[config.mk]
export PLATFORM = asap7
export DESIGN_NAME = mem_port_arbiter_flat
export DESIGN_NICKNAME = d
export VERILOG_FILES = /design/src/rtl/mem_port_arbiter_if.sv /design/src/rtl/mem_port_arbiter.sv /design/src/flat_wrapper.sv
export SDC_FILE = /design/constraint.sdc
export NUM_CORES = 1
export LEC_CHECK = 0
export BUFFER_PORTS_ARGS = -buffer_cell BUFx4_ASAP7_75t_R
export CAP_MARGIN = 10
export CELL_PAD_IN_SITES_DETAIL_PLACEMENT = 1
export CELL_PAD_IN_SITES_GLOBAL_PLACEMENT = 2
export CORE_UTILIZATION = 30
export CORNER = BC
export DETAILED_ROUTE_END_ITERATION = 7
export PLACE_DENSITY_LB_ADDON = 0.1
export SYNTH_ARGS = -nofsm -noshare
export SYNTH_HDL_FRONTEND = slang
export SYNTH_SLANG_ARGS = --single-unit
[constraint.sdc]
# times in ps, capacitances in fF
create_clock -name clk -period 430 [get_ports clk]
set_input_delay 21.5 -clock clk [delete_from_list [all_inputs] [get_ports clk]]
set_output_delay 21.5 -clock clk [all_outputs]
set_load 0.5 [all_outputs]
[src/rtl/mem_port_arbiter_if.sv]
// Bundle between the two requesters, the arbiter and memory port 2.
// master = arbiter view; slave = requesters plus memory view.
interface mem_port_arbiter_if;
    logic        req0_valid;
    logic        req0_ready;
    logic        req0_we;
    logic [31:0] req0_addr;
    logic [31:0] req0_wdata;
    logic        req1_valid;
    logic        req1_ready;
    logic        req1_we;
    logic [31:0] req1_addr;
    logic [31:0] req1_wdata;
    logic        resp0_valid;
    logic [31:0] resp0_rdata;
    logic        resp0_err;
    logic        resp1_valid;
    logic [31:0] resp1_rdata;
    logic        resp1_err;
    logic [31:0] mem_address;
    logic [31:0] mem_wdata;
    logic        mem_write_enable;
    logic [31:0] mem_rdata;
    logic        busy;

    modport master (
        input  req0_valid, req0_we, req0_addr, req0_wdata,
        input  req1_valid, req1_we, req1_addr, req1_wdata,
        input  mem_rdata,
        output req0_ready, req1_ready,
        output resp0_valid, resp0_rdata, resp0_err,
        output resp1_valid, resp1_rdata, resp1_err,
        output mem_address, mem_wdata, mem_write_enable, busy
    );

    modport slave (
        output req0_valid, req0_we, req0_addr, req0_wdata,
        output req1_valid, req1_we, req1_addr, req1_wdata,
        output mem_rdata,
        input  req0_ready, req1_ready,
        input  resp0_valid, resp0_rdata, resp0_err,
        input  resp1_valid, resp1_rdata, resp1_err,
        input  mem_address, mem_wdata, mem_write_enable, busy
    );
endinterface

[src/rtl/mem_port_arbiter.sv]
// Round-robin arbiter serialising CPU and loader accesses onto memory port 2.
//   state  | meaning
//   IDLE   | grant a requester, accept one request
//   ACCESS | drive address/data, pulse write enable once
//   WAIT   | hold address while read latency counts down
//   RESP   | one-cycle response pulse to the owner
module mem_port_arbiter #(
    parameter int NUM_BYTES        = 64,
    parameter int MEM_READ_LATENCY = 1
) (
    input  logic                  clk,
    input  logic                  rst_n,
    mem_port_arbiter_if.master    bus
);
    typedef enum logic [1:0] {IDLE, ACCESS, WAIT, RESP} state_t;

    localparam logic [31:0] MAX_ADDR = 32'(NUM_BYTES - 4);
    localparam logic [1:0]  LAT      = 2'(MEM_READ_LATENCY);

    state_t      state, state_nxt;
    logic        last_grant;
    logic        owner_q, we_q, err_q;
    logic [31:0] addr_q, wdata_q, rdata_q;
    logic [1:0]  cnt_q;

    logic        grant, ready0, ready1, hs, hs_we, hs_err, in_access;
    logic [31:0] hs_addr, hs_wdata;

    always_comb begin
        grant = 1'b0;
        if (bus.req0_valid && bus.req1_valid)
            grant = ~last_grant;
        else if (bus.req1_valid)
            grant = 1'b1;

        ready0   = (state == IDLE) && bus.req0_valid && !grant;
        ready1   = (state == IDLE) && bus.req1_valid && grant;
        hs       = ready0 || ready1;
        hs_we    = grant ? bus.req1_we    : bus.req0_we;
        hs_addr  = grant ? bus.req1_addr  : bus.req0_addr;
        hs_wdata = grant ? bus.req1_wdata : bus.req0_wdata;
        hs_err   = (hs_addr[1:0] != 2'b00) || (hs_addr > MAX_ADDR);

        state_nxt = state;
        case (state)
            IDLE:    if (hs) state_nxt = ACCESS;
            ACCESS:  state_nxt = (we_q || err_q || (LAT == 2'd0)) ? RESP : WAIT;
            WAIT:    if (cnt_q == 2'd1) state_nxt = RESP;
            RESP:    state_nxt = IDLE;
            default: state_nxt = IDLE;
        endcase

        in_access            = (state == ACCESS) || (state == WAIT);
        bus.req0_ready       = ready0;
        bus.req1_ready       = ready1;
        bus.mem_address      = in_access ? addr_q  : 32'd0;
        bus.mem_wdata        = in_access ? wdata_q : 32'd0;
        bus.mem_write_enable = (state == ACCESS) && we_q && !err_q;
        bus.resp0_valid      = (state == RESP) && !owner_q;
        bus.resp1_valid      = (state == RESP) && owner_q;
        bus.resp0_rdata      = bus.resp0_valid ? rdata_q : 32'd0;
        bus.resp1_rdata      = bus.resp1_valid ? rdata_q : 32'd0;
        bus.resp0_err        = bus.resp0_valid && err_q;
        bus.resp1_err        = bus.resp1_valid && err_q;
        bus.busy             = (state != IDLE);
    end

    always_ff @(posedge clk or negedge rst_n) begin
        if (!rst_n)
            state <= IDLE;
        else
            state <= state_nxt;
    end

    // rdata_q is cleared at accept so writes and errored accesses answer with 0
    always_ff @(posedge clk or negedge rst_n) begin
        if (!rst_n) begin
            last_grant <= 1'b1;
            owner_q    <= 1'b0;
            we_q       <= 1'b0;
            err_q      <= 1'b0;
            addr_q     <= 32'd0;
            wdata_q    <= 32'd0;
            rdata_q    <= 32'd0;
            cnt_q      <= 2'd0;
        end else begin
            if (hs) begin
                owner_q    <= grant;
                last_grant <= grant;
                we_q       <= hs_we;
                err_q      <= hs_err;
                addr_q     <= hs_addr;
                wdata_q    <= hs_wdata;
                rdata_q    <= 32'd0;
            end
            if ((state == ACCESS) && !we_q && !err_q) begin
                if (LAT == 2'd0)
                    rdata_q <= bus.mem_rdata;
                else
                    cnt_q <= LAT;
            end
            if (state == WAIT) begin
                cnt_q <= cnt_q - 2'd1;
                if (cnt_q == 2'd1)
                    rdata_q <= bus.mem_rdata;
            end
        end
    end
endmodule

[src/flat_wrapper.sv]
// flat-port wrapper written by rule: the top's interface ports become plain ports
module mem_port_arbiter_flat 
#(
    parameter int NUM_BYTES        = 64,
    parameter int MEM_READ_LATENCY = 1
)
  (clk, rst_n, bus_req0_valid, bus_req0_we, bus_req0_addr, bus_req0_wdata, bus_req1_valid, bus_req1_we, bus_req1_addr, bus_req1_wdata, bus_mem_rdata, bus_req0_ready, bus_req1_ready, bus_resp0_valid, bus_resp0_rdata, bus_resp0_err, bus_resp1_valid, bus_resp1_rdata, bus_resp1_err, bus_mem_address, bus_mem_wdata, bus_mem_write_enable, bus_busy);
  mem_port_arbiter_if bus_i ();
  input  logic clk;
  input  logic rst_n;
  input wire logic [$bits(bus_i.req0_valid)-1:0] bus_req0_valid;
  input wire logic [$bits(bus_i.req0_we)-1:0] bus_req0_we;
  input wire logic [$bits(bus_i.req0_addr)-1:0] bus_req0_addr;
  input wire logic [$bits(bus_i.req0_wdata)-1:0] bus_req0_wdata;
  input wire logic [$bits(bus_i.req1_valid)-1:0] bus_req1_valid;
  input wire logic [$bits(bus_i.req1_we)-1:0] bus_req1_we;
  input wire logic [$bits(bus_i.req1_addr)-1:0] bus_req1_addr;
  input wire logic [$bits(bus_i.req1_wdata)-1:0] bus_req1_wdata;
  input wire logic [$bits(bus_i.mem_rdata)-1:0] bus_mem_rdata;
  output wire logic [$bits(bus_i.req0_ready)-1:0] bus_req0_ready;
  output wire logic [$bits(bus_i.req1_ready)-1:0] bus_req1_ready;
  output wire logic [$bits(bus_i.resp0_valid)-1:0] bus_resp0_valid;
  output wire logic [$bits(bus_i.resp0_rdata)-1:0] bus_resp0_rdata;
  output wire logic [$bits(bus_i.resp0_err)-1:0] bus_resp0_err;
  output wire logic [$bits(bus_i.resp1_valid)-1:0] bus_resp1_valid;
  output wire logic [$bits(bus_i.resp1_rdata)-1:0] bus_resp1_rdata;
  output wire logic [$bits(bus_i.resp1_err)-1:0] bus_resp1_err;
  output wire logic [$bits(bus_i.mem_address)-1:0] bus_mem_address;
  output wire logic [$bits(bus_i.mem_wdata)-1:0] bus_mem_wdata;
  output wire logic [$bits(bus_i.mem_write_enable)-1:0] bus_mem_write_enable;
  output wire logic [$bits(bus_i.busy)-1:0] bus_busy;
  assign bus_i.req0_valid = bus_req0_valid;
  assign bus_i.req0_we = bus_req0_we;
  assign bus_i.req0_addr = bus_req0_addr;
  assign bus_i.req0_wdata = bus_req0_wdata;
  assign bus_i.req1_valid = bus_req1_valid;
  assign bus_i.req1_we = bus_req1_we;
  assign bus_i.req1_addr = bus_req1_addr;
  assign bus_i.req1_wdata = bus_req1_wdata;
  assign bus_i.mem_rdata = bus_mem_rdata;
  assign bus_req0_ready = bus_i.req0_ready;
  assign bus_req1_ready = bus_i.req1_ready;
  assign bus_resp0_valid = bus_i.resp0_valid;
  assign bus_resp0_rdata = bus_i.resp0_rdata;
  assign bus_resp0_err = bus_i.resp0_err;
  assign bus_resp1_valid = bus_i.resp1_valid;
  assign bus_resp1_rdata = bus_i.resp1_rdata;
  assign bus_resp1_err = bus_i.resp1_err;
  assign bus_mem_address = bus_i.mem_address;
  assign bus_mem_wdata = bus_i.mem_wdata;
  assign bus_mem_write_enable = bus_i.mem_write_enable;
  assign bus_busy = bus_i.busy;
  mem_port_arbiter #(.NUM_BYTES(NUM_BYTES), .MEM_READ_LATENCY(MEM_READ_LATENCY)) u_core (.clk(clk), .rst_n(rst_n), .bus(bus_i));
endmodule
; ---- Word level (Yosys, flattened, before mapping)
; Cells that the tools add are included.
; W data, S select, Z words.
[word_totals]
out_inout_bits = 136
register_bits = 104
inputBits = 166
word_cells = 62
[op_classes]
n_reduce_logical = 26
n_lt_le_gt_ge = 1
bitwise_logic = 1
n_eq_ne = 6
add_sub_neg = 1
mux = 18
[op_table]
columns = operator, count
row1 = $mux W32, 9
row2 = $gt A32 B6 Y1 const B, 1
row3 = $logic_and A1 B1 Y1, 13
row4 = $mux W2, 4
row5 = $pmux W2 S4, 1
row6 = $reduce_bool A2 Y1, 3
row7 = $eq A2 B1 Y1 const B, 2
row8 = $eq A2 B2 Y1 const B, 2
row9 = $logic_not A1 Y1, 4
row10 = $logic_or A1 B1 Y1, 4
row11 = $mux W1, 4
row12 = $ne A2 B1 Y1 const B, 2
row13 = $logic_not A2 Y1, 1
row14 = $reduce_and A2 Y1, 1
row15 = $sub A2 B1 Y2 const B, 1
row16 = $not A1 Y1, 1

; ---- Longest topological paths before layout
; Gate-level depths: netlist of the first run.
[logic_depth]
word_depth = 8
ltp_mapped = 7
mapped_depth_nobuf = 5

; ---- Least setup slack after synthesis of the first run
; OpenSTA, ideal clock, no wires.
[synth_path]
path_type = register -> output
start = reg u_core.state[1]
end = out bus_resp1_rdata[10]
setup_slack_ps = 259.1
path_stages_with_launch = 6
required_ps = 408.5
arrival_time_ps = 149.4
path_buffers = 3
cell_sequence = DFFASRHQNx1 BUFx6f OR3x1 BUFx2 BUFx2 NOR2x1
[synth_via]
elab_chain_len = 3
[synth_rtl]
columns = element, line_no
row1 = "start, declared", mem_port_arbiter.sv:20  ; state_t state, state_nxt;
row2 = "start signal, assigned", mem_port_arbiter.sv:72  ; state <= state_nxt;
row3 = $eq A2 B2 Y1, mem_port_arbiter.sv:60  ; bus.resp1_valid = (state == RESP) && owner_q;
row4 = $logic_and A1 B1 Y1, mem_port_arbiter.sv:60
row5 = $mux W32, mem_port_arbiter.sv:62  ; bus.resp1_rdata = bus.resp1_valid ? rdata_q : 32'd0;
row6 = "end, declared", flat_wrapper.sv:26  ; output wire logic [$bits(bus_i.resp1_rdata)-1:0] bus_resp1_rdata;
; No other way between the ends.

; ---- Worst setup path in the final report of the first run
[layout_path]
start = reg u_core.state[1]
end = out bus_mem_address[9]
[layout_via]
elab_chain_len = 3
[layout_rtl]
columns = element, line_no
row1 = $eq A2 B1 Y1 / $eq A2 B2 Y1 (equally long branches), mem_port_arbiter.sv:53  ; in_access = (state == ACCESS) || (state == WAIT);
row2 = $logic_or A1 B1 Y1 *, mem_port_arbiter.sv:53
row3 = $mux W32 *, mem_port_arbiter.sv:56  ; bus.mem_address = in_access ? addr_q : 32'd0;
row4 = "end, declared", flat_wrapper.sv:28  ; output wire logic [$bits(bus_i.mem_address)-1:0] bus_mem_address;
; Every way passes the cells marked *; elsewhere a longest branch is shown, timed or not.

==> summary.md, run 1 <==
| Metric | Value |
|---|---|
| CP required | `around 410 ps` |
| CTS Buffer Depth | `2` |
| CTS Buf Count | `9` |
| Slew @ Worst Pin | `about 200 ps` |
| Crit path DAT | `308 ps` |
| Worst skew pair latency | `approximately 51 ps` |
| Sw frac | `39.4%` |
| # IOs | `about 300` |
| CTS H-Tree Depth | `3` |
| First-pass GRT wire length | `4100 um` |
| Sequential share of power | `about a third` |
| Gpl congestion | `between 0.5 and 0.6` |
| Vias | `around 8,000` |
| Clock Skews | `about 3.9 ps` |
| Sink Count | `~100` |
| P per Cell Area | `16,300 nW/um2` |
| Critical path type | `reg -> out` |
| Synthesis-to-layout area growth | `50.9%` |
| Fillers | `roughly 2,100` |
| Routed wire length | `~2700 um` |
| Syn Area/Cell | `0.136 um2` |
| Share of the synthesized area in the top cell type | `between 40 and 50%` |
| Maximum clock rate | `3.03 GHz` |
| CP Launch Type | `flop` |
| Final worst-path cycle share | `76.7%` |
| Maxcap violations | `0` |
| GR Util All Layers | `under 10%` |
| Setup TNS Final | `0 ps` |
| WL M4 | `~260 um` |
| Max_slew headroom | `~37%` |
| Die Area | `around 380 um2` |
| WP buf/inv | `2` |
| Final hold violations | `0` |
| Leakage | `roughly 0.071 uW` |
| Syn Inst Count | `~670` |
| Synth warn | `1` |
| Initial core utilization | `between 30% and 40%` |
| Most common cell in the netlist | `NOR2x1` |
| Final Max Slew Viols | `0` |
| Switching power total | `just under 900 uW` |
| Largest area contributor in the synthesized netlist | `DFFASRHQNx1` |
| Gate power share | `57.6%` |
| Final setup vio count | `0` |
| CP max FO | `37` |
| Ys async rst share | `100%` |
| Initial DRT Pass Iterations | `4` |
| M3 WL post-DR | `between 1000 and 1500 um` |
| Clk slew on worst S/H paths | `around 23 ps` |
| ANT cells | `0` |
| Synth area leaders | `DFFASRHQNx1, NOR2x1, AOI21x1` |
| Final period demand of the worst path | `between 300 and 400 ps` |
| Area of the multi-input gates | `41.9 um2` |
| Post-Syn Area | `91.2 um2` |
| Critical path cell sequence | `XNOR2x2 -> BUFx6f -> NOR2x1 -> BUFx4` |
| Seq. cell area | `a little under 40 um2` |
| Largest net degree at the start of global routing | `70` |
| Share of cells above drive strength 1 | `a little under half` |
| M2 wire length | `roughly 1000 um` |
| Post-DRT Antenna Nets | `0` |
| Dominant synthesized flop cell | `DFFASRHQNx1` |
| Top cell types by occurrence after synthesis | `NOR2x1, INVx1, DFFASRHQNx1` |
| Status | `finished, final reports clean` |
| Nature of the critical path endpoint | `output pin` |
| Port bufs | `about 300` |
| Internal | `approximately 1400 uW` |
| RSZ-0062 raised after global routing | `no` |
| Worst path max stage delay | `between 70 and 80 ps` |
| Hold WC Path Type | `in -> reg` |
| DR vias/cell | `6.03` |
| Top delay family on crit path | `flip-flops` |
| DP HPWL | `a little under 2000 um` |
| Slowest cell on the critical path | `DFFASRHQNx1` |
| Die height | `19.4 um` |
| # rows | `64` |
| Wire per inst | `between 2 and 2.5 um` |
| DRC Markers | `0` |
| Worst hold margin | `roughly 1.6 ps` |
| Core Area | `300 um2` |
| Total grt overflow | `0` |
| Cts repair resizes | `0` |
| Worst vdd ir | `4120 uV` |
| Vias in the first global route | `a little under 8,000` |
| Seq cells post-synth | `around 100` |
| Sequential area share after synthesis | `a little over two fifths` |
| Nets | `1,345` |
| Root Buffer Master | `BUFx4` |
| Initial drt markers | `138` |
| Power share of the clock group | `a little under a tenth` |
| Die width | `between 15 and 20 um` |
| CTS tree | `done` |
| Yosys cell types | `30` |
per-stage QoR:
step	utilization, %	area, um2	setup WS [ps]	power [uW]	std cells
finish	45.8	138	100	2250	1312
CTS	45.5	137	99.5	2280	1299
global placement	42.0	126	153	2030	1161
global route	45.8	138	89.9	2350	1312
floorplan	-	95.7	259	1540	774
detailed placement	42.0	126	149	2040	1161
cells in the final DEF, fill, tap and decap left out, drive strengths merged, types with 10 or more instances in the layout:
cell type  netlist  routed
OR4             10      10
OA211           66      66
INV            106     111
NOR2           132     132
BUF             53     458
NAND2           65      65
AOI21           66      66
TIEHI            1     104
DFFASRHQN      104     104
AO22            34      34
worst reg2reg max path, stage by stage (launching register included):
cell and delay [ps]:
DFFASRHQNx1 77, OA211x2 101, NOR2x2 65, AO22x1 29
layer usage:
layer	track usage (%)	part of all wire [%]
M2	17.6	38
M3	16.4	45
M4	3.97	9.6
M5	3.71	7.0
M6	0	0
M7	0	0
power by group through the flow:
stage | clock network (uW) | logic (uW) | registers [uW]
detailed placement | 0 | 1280 | 758
finish | 206 | 1300 | 746
global placement | 0 | 1270 | 758
CTS | 210 | 1320 | 747
floorplan | 0 | 812 | 733
global route | 219 | 1370 | 757
sequential cells by signal (all words and copies together), names as in the netlist:
name / cells
u_core.addr_q: 32
u_core.rdata_q: 32
u_core.wdata_q: 32
u_core.cnt_q: 2
u_core.state: 2
u_core.err_q: 1
u_core.last_grant: 1
u_core.owner_q: 1
u_core.we_q: 1
final cells by class:
class / count / area share [%]
clock buffer: 11 / 0.847
sequential: 104 / 28.6
inverter: 106 / 3.38
multi-input combinational: 407 / 30.5
timing repair buffer: 447 / 30.3
tap: 128 / 2.71
tie: 104 / 3.30
clock inverter: 5 / 0.339
repair_timing:
item / in CTS / in global routing
setup buffers: 0 / 0
hold endpoints to repair: 109 / 15
endpoints found under the setup margin: 0 / 0
hold buffers: 122 / 13
path summary, 6_finish.rpt:
path | startpoint | end | slack [ps] | cells after the start
worst max-delay path | u_core.state[1] | bus_mem_address[9] | 100 | 4
worst min-delay path | bus_req1_wdata[19] | u_core.wdata_q[19] | 2 | 4
worst max register to register | u_core.state[1] | u_core.rdata_q[14] | 148 | 3
worst min register to register | u_core.wdata_q[16] | u_core.wdata_q[16] | 41 | 1
max in group asynchronous | rst_n | u_core.rdata_q[8] | 302 | 5
min in group asynchronous | rst_n | u_core.wdata_q[26] | 6 | 4
logic make-up after synthesis:
kind of cell | share of synthesized area (%)
AND/OR/NAND/NOR | 22.3
AO/OA/AOI/OAI | 23.4
buffers and inverters | 10.8
flip-flops | 43.2
XOR/XNOR | 0.176
other | 0.0480
Power figures use the tool's default switching activity.
==> run 2: changes to the inputs <==
--- a/config.mk
+++ b/config.mk
@@ -9,7 +9,7 @@
 export CAP_MARGIN = 10
 export CELL_PAD_IN_SITES_DETAIL_PLACEMENT = 1
 export CELL_PAD_IN_SITES_GLOBAL_PLACEMENT = 2
-export CORE_UTILIZATION = 30
+export CORE_UTILIZATION = 27
 export CORNER = BC
 export DETAILED_ROUTE_END_ITERATION = 7
 export PLACE_DENSITY_LB_ADDON = 0.1
==> constraint.sdc (replaced) <==
# times in ps, capacitances in fF
create_clock -name clk -period 270 [get_ports clk]
set_input_delay 13.5 -clock clk [delete_from_list [all_inputs] [get_ports clk]]
set_output_delay 13.5 -clock clk [all_outputs]
set_load 0.5 [all_outputs]
==> summary.md, run 2 (same netlist as run 1, synthesis figures left out) <==
| Metric | Value |
|---|---|
| Clk slew on worst S/H paths | `around 24 ps` |
| Nature of the critical path endpoint | `output pin` |
| Final Max Slew Viols | `0` |
| Wire per inst | `2.03 um` |
| M2 wire length | `between 1000 and 1500 um` |
| # IOs | `between 300 and 400` |
| GR Util All Layers | `about 8.3%` |
| DRC Markers | `0` |
| # rows | `67` |
| DP HPWL | `2120 um` |
| Final hold violations | `0` |
| M3 WL post-DR | `~1300 um` |
| CTS Buffer Depth | `2` |
| DR vias/cell | `just under 6` |
| Total grt overflow | `0` |
| Post-DRT Antenna Nets | `0` |
| Core Area | `331 um2` |
| Internal | `between 2000 and 2500 uW` |
| Design area | `about 140 um2` |
| Maximum clock rate | `just over 4 GHz` |
| Fin worst setup slack | `approximately 22 ps` |
| CP max FO | `18` |
| WL M4 | `278 um` |
| Final cell count without fillers | `1,401` |
| Nets | `1,429` |
| P per Cell Area | `about 26,000 nW/um2` |
| CP Launch Type | `flop` |
| Initial DRT Pass Iterations | `4` |
| First-pass GRT wire length | `4350 um` |
| Most common cell after layout, fill and taps aside | `BUFx4` |
| Post-DP Area | `about 130 um2` |
| Initial core utilization | `around 28%` |
| Hold WC Path Type | `in -> reg` |
| Clock Skews | `between 3 and 4 ps` |
| CTS Buf Count | `9` |
| Status | `finished, final reports clean` |
| Maxcap violations | `0` |
| Sw frac | `38.9%` |
| Setup TNS Final | `0 ps` |
| Synthesis-to-layout area growth | `58.7%` |
| Gpl congestion | `approximately 0.54` |
| RSZ-0062 raised after global routing | `no` |
| ANT cells | `0` |
| Critical path type | `reg -> out` |
| Post-place setup slack | `~48 ps` |
| Worst hold margin | `roughly 2.3 ps` |
| Routed wire length | `about 2800 um` |
| Port bufs | `~300` |
| Area of the multi-input gates | `42.0 um2` |
| Die Area | `415 um2` |
| Die height | `approximately 20 um` |
| CTS tree | `done` |
| Final period demand of the worst path | `248 ps` |
| Dpl cells | `roughly 1,200` |
| Worst skew pair latency | `roughly 50 ps` |
| Switching power total | `1450 uW` |
| CTS H-Tree Depth | `3` |
| Power share of the clock group | `8.6%` |
| Most frequent cells in the layout | `BUFx4, BUFx2, NOR2x1` |
| Seq. cell area | `39.4 um2` |
| Largest regs | `u_core.addr_q x32, u_core.rdata_q x32, u_core.wdata_q x32` |
| Max_slew headroom | `between 60% and 70%` |
| Largest net degree at the start of global routing | `77` |
| Fillers | `roughly 2,300` |
| Crit path DAT | `between 200 and 250 ps` |
| Worst vdd ir | `~6500 uV` |
| Share of cells above drive strength 1 | `around 50%` |
| Sequential share of power | `between 30% and 40%` |
| Vias | `8,311` |
| Root Buffer Master | `BUFx4` |
| Final setup vio count | `0` |
| Sink Count | `104` |
| Leakage | `0.0767 uW` |
| Initial drt markers | `about 160` |
| Slew @ Worst Pin | `~100 ps` |
| Vias in the first global route | `8,436` |
| Final worst-path cycle share | `between 90 and 100%` |
| Gate power share | `approximately three fifths` |
| CP required | `~260 ps` |
| Die width | `20.4 um` |
[run 2: final timing paths]
path	startpoint	depth (start not counted)	slack, ps	end
max	u_core.state[1]	5	22	bus_resp1_rdata[9]
min	bus_mem_rdata[22]	4	2	u_core.rdata_q[22]
max reg2reg	u_core.state[0]	6	35	u_core.rdata_q[14]
min reg2reg	u_core.wdata_q[25]	1	40	u_core.wdata_q[25]
max in group asynchronous	rst_n	5	197	u_core.rdata_q[23]
min in group asynchronous	rst_n	4	7	u_core.rdata_q[4]
[run 2: per-layer routing]
layer | vias to the layer above | global-route usage [%] | share of wire (%)
M1 | 3264 | - | -
M2 | 4461 | 17.4 | 37
M3 | 416 | 16.2 | 45
M4 | 170 | 3.54 | 9.8
M5 | 0 | 3.56 | 7.6
M6 | 0 | 0 | 0
M7 | - | 0 | 0
[run 2: repair_timing]
| item | in CTS | in global routing |
|---|---|---|
| hold buffers | 202 | 7 |
| resized for setup | 0 | 2 |
| setup endpoints to repair | 0 | 23 |
| setup buffers | 0 | 2 |
| endpoints found under the hold margin | 153 | 7 |
[run 2: cell type report]
class	instances	share of cell area [%]
Clock buffer	10	0.756
Inverter	106	3.21
Tie cell	104	3.14
Timing Repair Buffer	531	33.6
Tap cell	134	2.70
Sequential cell	104	27.2
Multi-Input combinational cell	407	29.0
Clock inverter	5	0.322
[run 2: worst max-delay path: stages, from the launching register on]
cell and delay [ps]:
DFFASRHQNx1 47, BUFx3 26, OR3x2 41, BUFx6f 25, NOR2x1 12, BUFx4 20
[run 2: through the flow]
step	total power, uW	util [%]
floorplan	2460	-
global placement	3270	38.6
detailed placement	3270	38.6
CTS	3760	43.5
global route	3900	43.7
finish	3720	43.7
[run 2: power groups by stage]
stage | clock network (uW) | logic (uW) | registers (uW)
after detailed placement | 0 | 2080 | 1200
final | 321 | 2230 | 1170
after global placement | 0 | 2070 | 1200
after global routing | 345 | 2370 | 1190
after floorplan | 0 | 1290 | 1170
after CTS | 330 | 2250 | 1180
==> run 3: changes to the inputs <==
--- a/config.mk
+++ b/config.mk
@@ -9,8 +9,10 @@
 export CAP_MARGIN = 10
 export CELL_PAD_IN_SITES_DETAIL_PLACEMENT = 1
 export CELL_PAD_IN_SITES_GLOBAL_PLACEMENT = 2
-export CORE_UTILIZATION = 27
+export CORE_MARGIN = 1
+export CORE_UTILIZATION = 28
 export CORNER = BC
+export CTS_BUF_LIST = BUFx2_ASAP7_75t_R BUFx4_ASAP7_75t_R BUFx8_ASAP7_75t_R
 export DETAILED_ROUTE_END_ITERATION = 7
 export PLACE_DENSITY_LB_ADDON = 0.1
 export SYNTH_ARGS = -nofsm -noshare
==> summary.md, run 3 (same netlist as run 1, synthesis figures left out) <==
| Metric | Value |
|---|---|
| Worst skew pair latency | `51 ps` |
| Worst hold margin | `~3.2 ps` |
| Post-DRT Antenna Nets | `0` |
| Clock Skews | `approximately 3.7 ps` |
| Worst path max stage delay | `~58 ps` |
| Most frequent cells in the layout | `BUFx4, BUFx2, NOR2x1` |
| Nature of the critical path endpoint | `output pin` |
| CP max FO | `11` |
| Maximum clock rate | `between 3 and 4 GHz` |
| HP Start | `bus_mem_rdata[22]` |
| Hold worst-path end | `u_core.rdata_q[22]` |
| Synthesis-to-layout area growth | `58.6%` |
| Worst vdd ir | `approximately 6800 uV` |
| Max_slew headroom | `62.5%` |
| Leakage | `about 0.076 uW` |
| Routed wire length | `~2900 um` |
| DRC Markers | `0` |
| Gpl congestion | `0.546` |
| CP required | `around 260 ps` |
| Vias in the first global route | `8,336` |
| Register-to-Register Path Depth | `6` |
| Final period demand of the worst path | `about 250 ps` |
| CTS Buf Count | `9` |
| GR Util M3 | `between 15 and 20%` |
| Initial drt markers | `120` |
| Setup TNS Final | `0 ps` |
| CTS H-Tree Depth | `3` |
| Final setup vio count | `0` |
| Root Buffer Master | `BUFx4` |
| Post-Route Utilization | `45.2%` |
| Port bufs | `between 300 and 400` |
| Critical path cell sequence | `BUFx3 -> OR3x2 -> BUFx3 -> NOR2x1 -> BUFx4` |
| Crit path DAT | `about 240 ps` |
| CTS Buffer Depth | `2` |
| Share of cells above drive strength 1 | `50.0%` |
| Clk slew on worst S/H paths | `~23 ps` |
| CP Launch Type | `flop` |
| M2 wire length | `approximately 1100 um` |
| Final cell count without fillers | `about 1,400` |
| DP HPWL | `2130 um` |
| WL M4 | `approximately 270 um` |
| Grt peak-use layer | `M2` |
| Final hold violations | `0` |
| Wire per inst | `slightly above 2 um` |
| Critical path type | `reg -> out` |
| Fillers | `about 2,200` |
| Most common cell after layout, fill and taps aside | `BUFx4` |
| First-pass GRT wire length | `around 4400 um` |
| Slowest cell on the critical path | `DFFASRHQNx1` |
| Initial core utilization | `between 20 and 30%` |
| Core Area | `around 320 um2` |
| Reg-to-reg setup timing slack | `36 ps` |
| Sink Count | `~100` |
| Final worst-path cycle share | `92.9%` |
| Nets | `1,436` |
| Dpl cells | `1,177` |
| Maxcap violations | `0` |
| M3 WL post-DR | `1310 um` |
| M4 usage | `around 4.0%` |
| Reg2reg end | `u_core.addr_q[20]` |
| Final Max Slew Viols | `0` |
| GR Util All Layers | `8.70%` |
| Tot Pwr | `around 3700 uW` |
| Initial DRT Pass Iterations | `4` |
| CTS tree | `done` |
| Die Area | `around 400 um2` |
| Total grt overflow | `0` |
| Largest net degree at the start of global routing | `between 40 and 50` |
| Hold WC Path Type | `in -> reg` |
| Die width | `~20 um` |
| # IOs | `302` |
| Vias | `8,268` |
| M2 GRT Util | `~18%` |
| P per Cell Area | `approximately 26,000 nW/um2` |
| FF-to-FF Start | `u_core.state[0]` |
| Slew @ Worst Pin | `between 100 and 150 ps` |
| DR vias/cell | `between 5 and 6` |
| Die height | `around 20 um` |
| Largest regs | `u_core.addr_q x32, u_core.rdata_q x32, u_core.wdata_q x32` |
| # rows | `between 60 and 70` |
| Worst hold stages | `4` |
| RSZ-0062 raised after global routing | `no` |
| Most used cell, CP | `BUFx3` |
| Status | `finished, final reports clean` |
| ANT cells | `0` |
run 3: changes by cell type in the layout (fill, tap and decap cells not counted), moves of 2 or more:
| cell | change |
|---|---|
| INVx5 | -3 |
| INVx2 | +4 |
| BUFx3 | +10 |
| BUFx6f | -2 |
| BUFx2 | +2 |
run 3: where the power goes:
| group | total [uW] | leakage (uW) | switching, uW | internal [uW] |
|---|---|---|---|---|
| sequential | 1170 | 0.0121 | 248 | 925 |
| clock | 307 | 0.00105 | 196 | 111 |
| combinational | 2240 | 0.0631 | 996 | 1240 |
run 3: worst max-delay path by stage:
| stage | startpoint | end | cells after the start |
|---|---|---|---|
| 5_1_grt | u_core.state[0] | bus_resp0_rdata[15] | 5 |
| 6_report | u_core.state[0] | bus_resp0_rdata[15] | 5 |
| 3_3_place_gp | u_core.state[1] | u_core.addr_q[28] | 4 |
| 3_5_place_dp | u_core.state[1] | u_core.addr_q[16] | 4 |
| 4_1_cts | u_core.state[0] | bus_mem_wdata[30] | 4 |
| 2_1_floorplan | u_core.state[0] | u_core.addr_q[10] | 6 |
run 3: worst max-delay path, delay by kind of cell, from the launching register on:
kind	cells	cell delay, ps
DFF	1	58
and+or+nand+nor	2	50
buffers and inverters	3	71
run 3: routing by layer:
| layer | share of wire, % | vias up |
|---|---|---|
| M1 | - | 3279 |
| M2 | 38 | 4399 |
| M3 | 46 | 416 |
| M4 | 9.3 | 174 |
| M5 | 7.0 | 0 |
| M6 | 0 | 0 |
| M7 | 0 | - |
run 3: layout make-up:
cell class                 instances  area, um2  area share [%]
timing repair buffer             538       48.8            33.7
multi-input combinational        407       41.9            29.0
sequential                       104       39.4            27.2
inverter                         106       4.65            3.21
tie                              104       4.55            3.14
tap                              132       3.85            2.66
clock buffer                      12       1.24           0.856
clock inverter                     4      0.233           0.161
run 3: stage by stage:
step	worst slack [ps]	cell area [um2]
after CTS	0.0396	144
after detailed placement	36.4	128
after global routing	8.64	145
after floorplan	101	95.7
final	19.1	145
after global placement	37.6	128
run 3: what timing repair did:
| action | 4_1_cts | 5_1_grt |
|---|---|---|
| gates resized for setup | 1 | 0 |
| pin swaps | 0 | 0 |
| hold buffers | 197 | 12 |
| endpoints found under the setup margin | 77 | 52 |
| hold endpoints to repair | 129 | 12 |
| setup buffers | 3 | 2 |
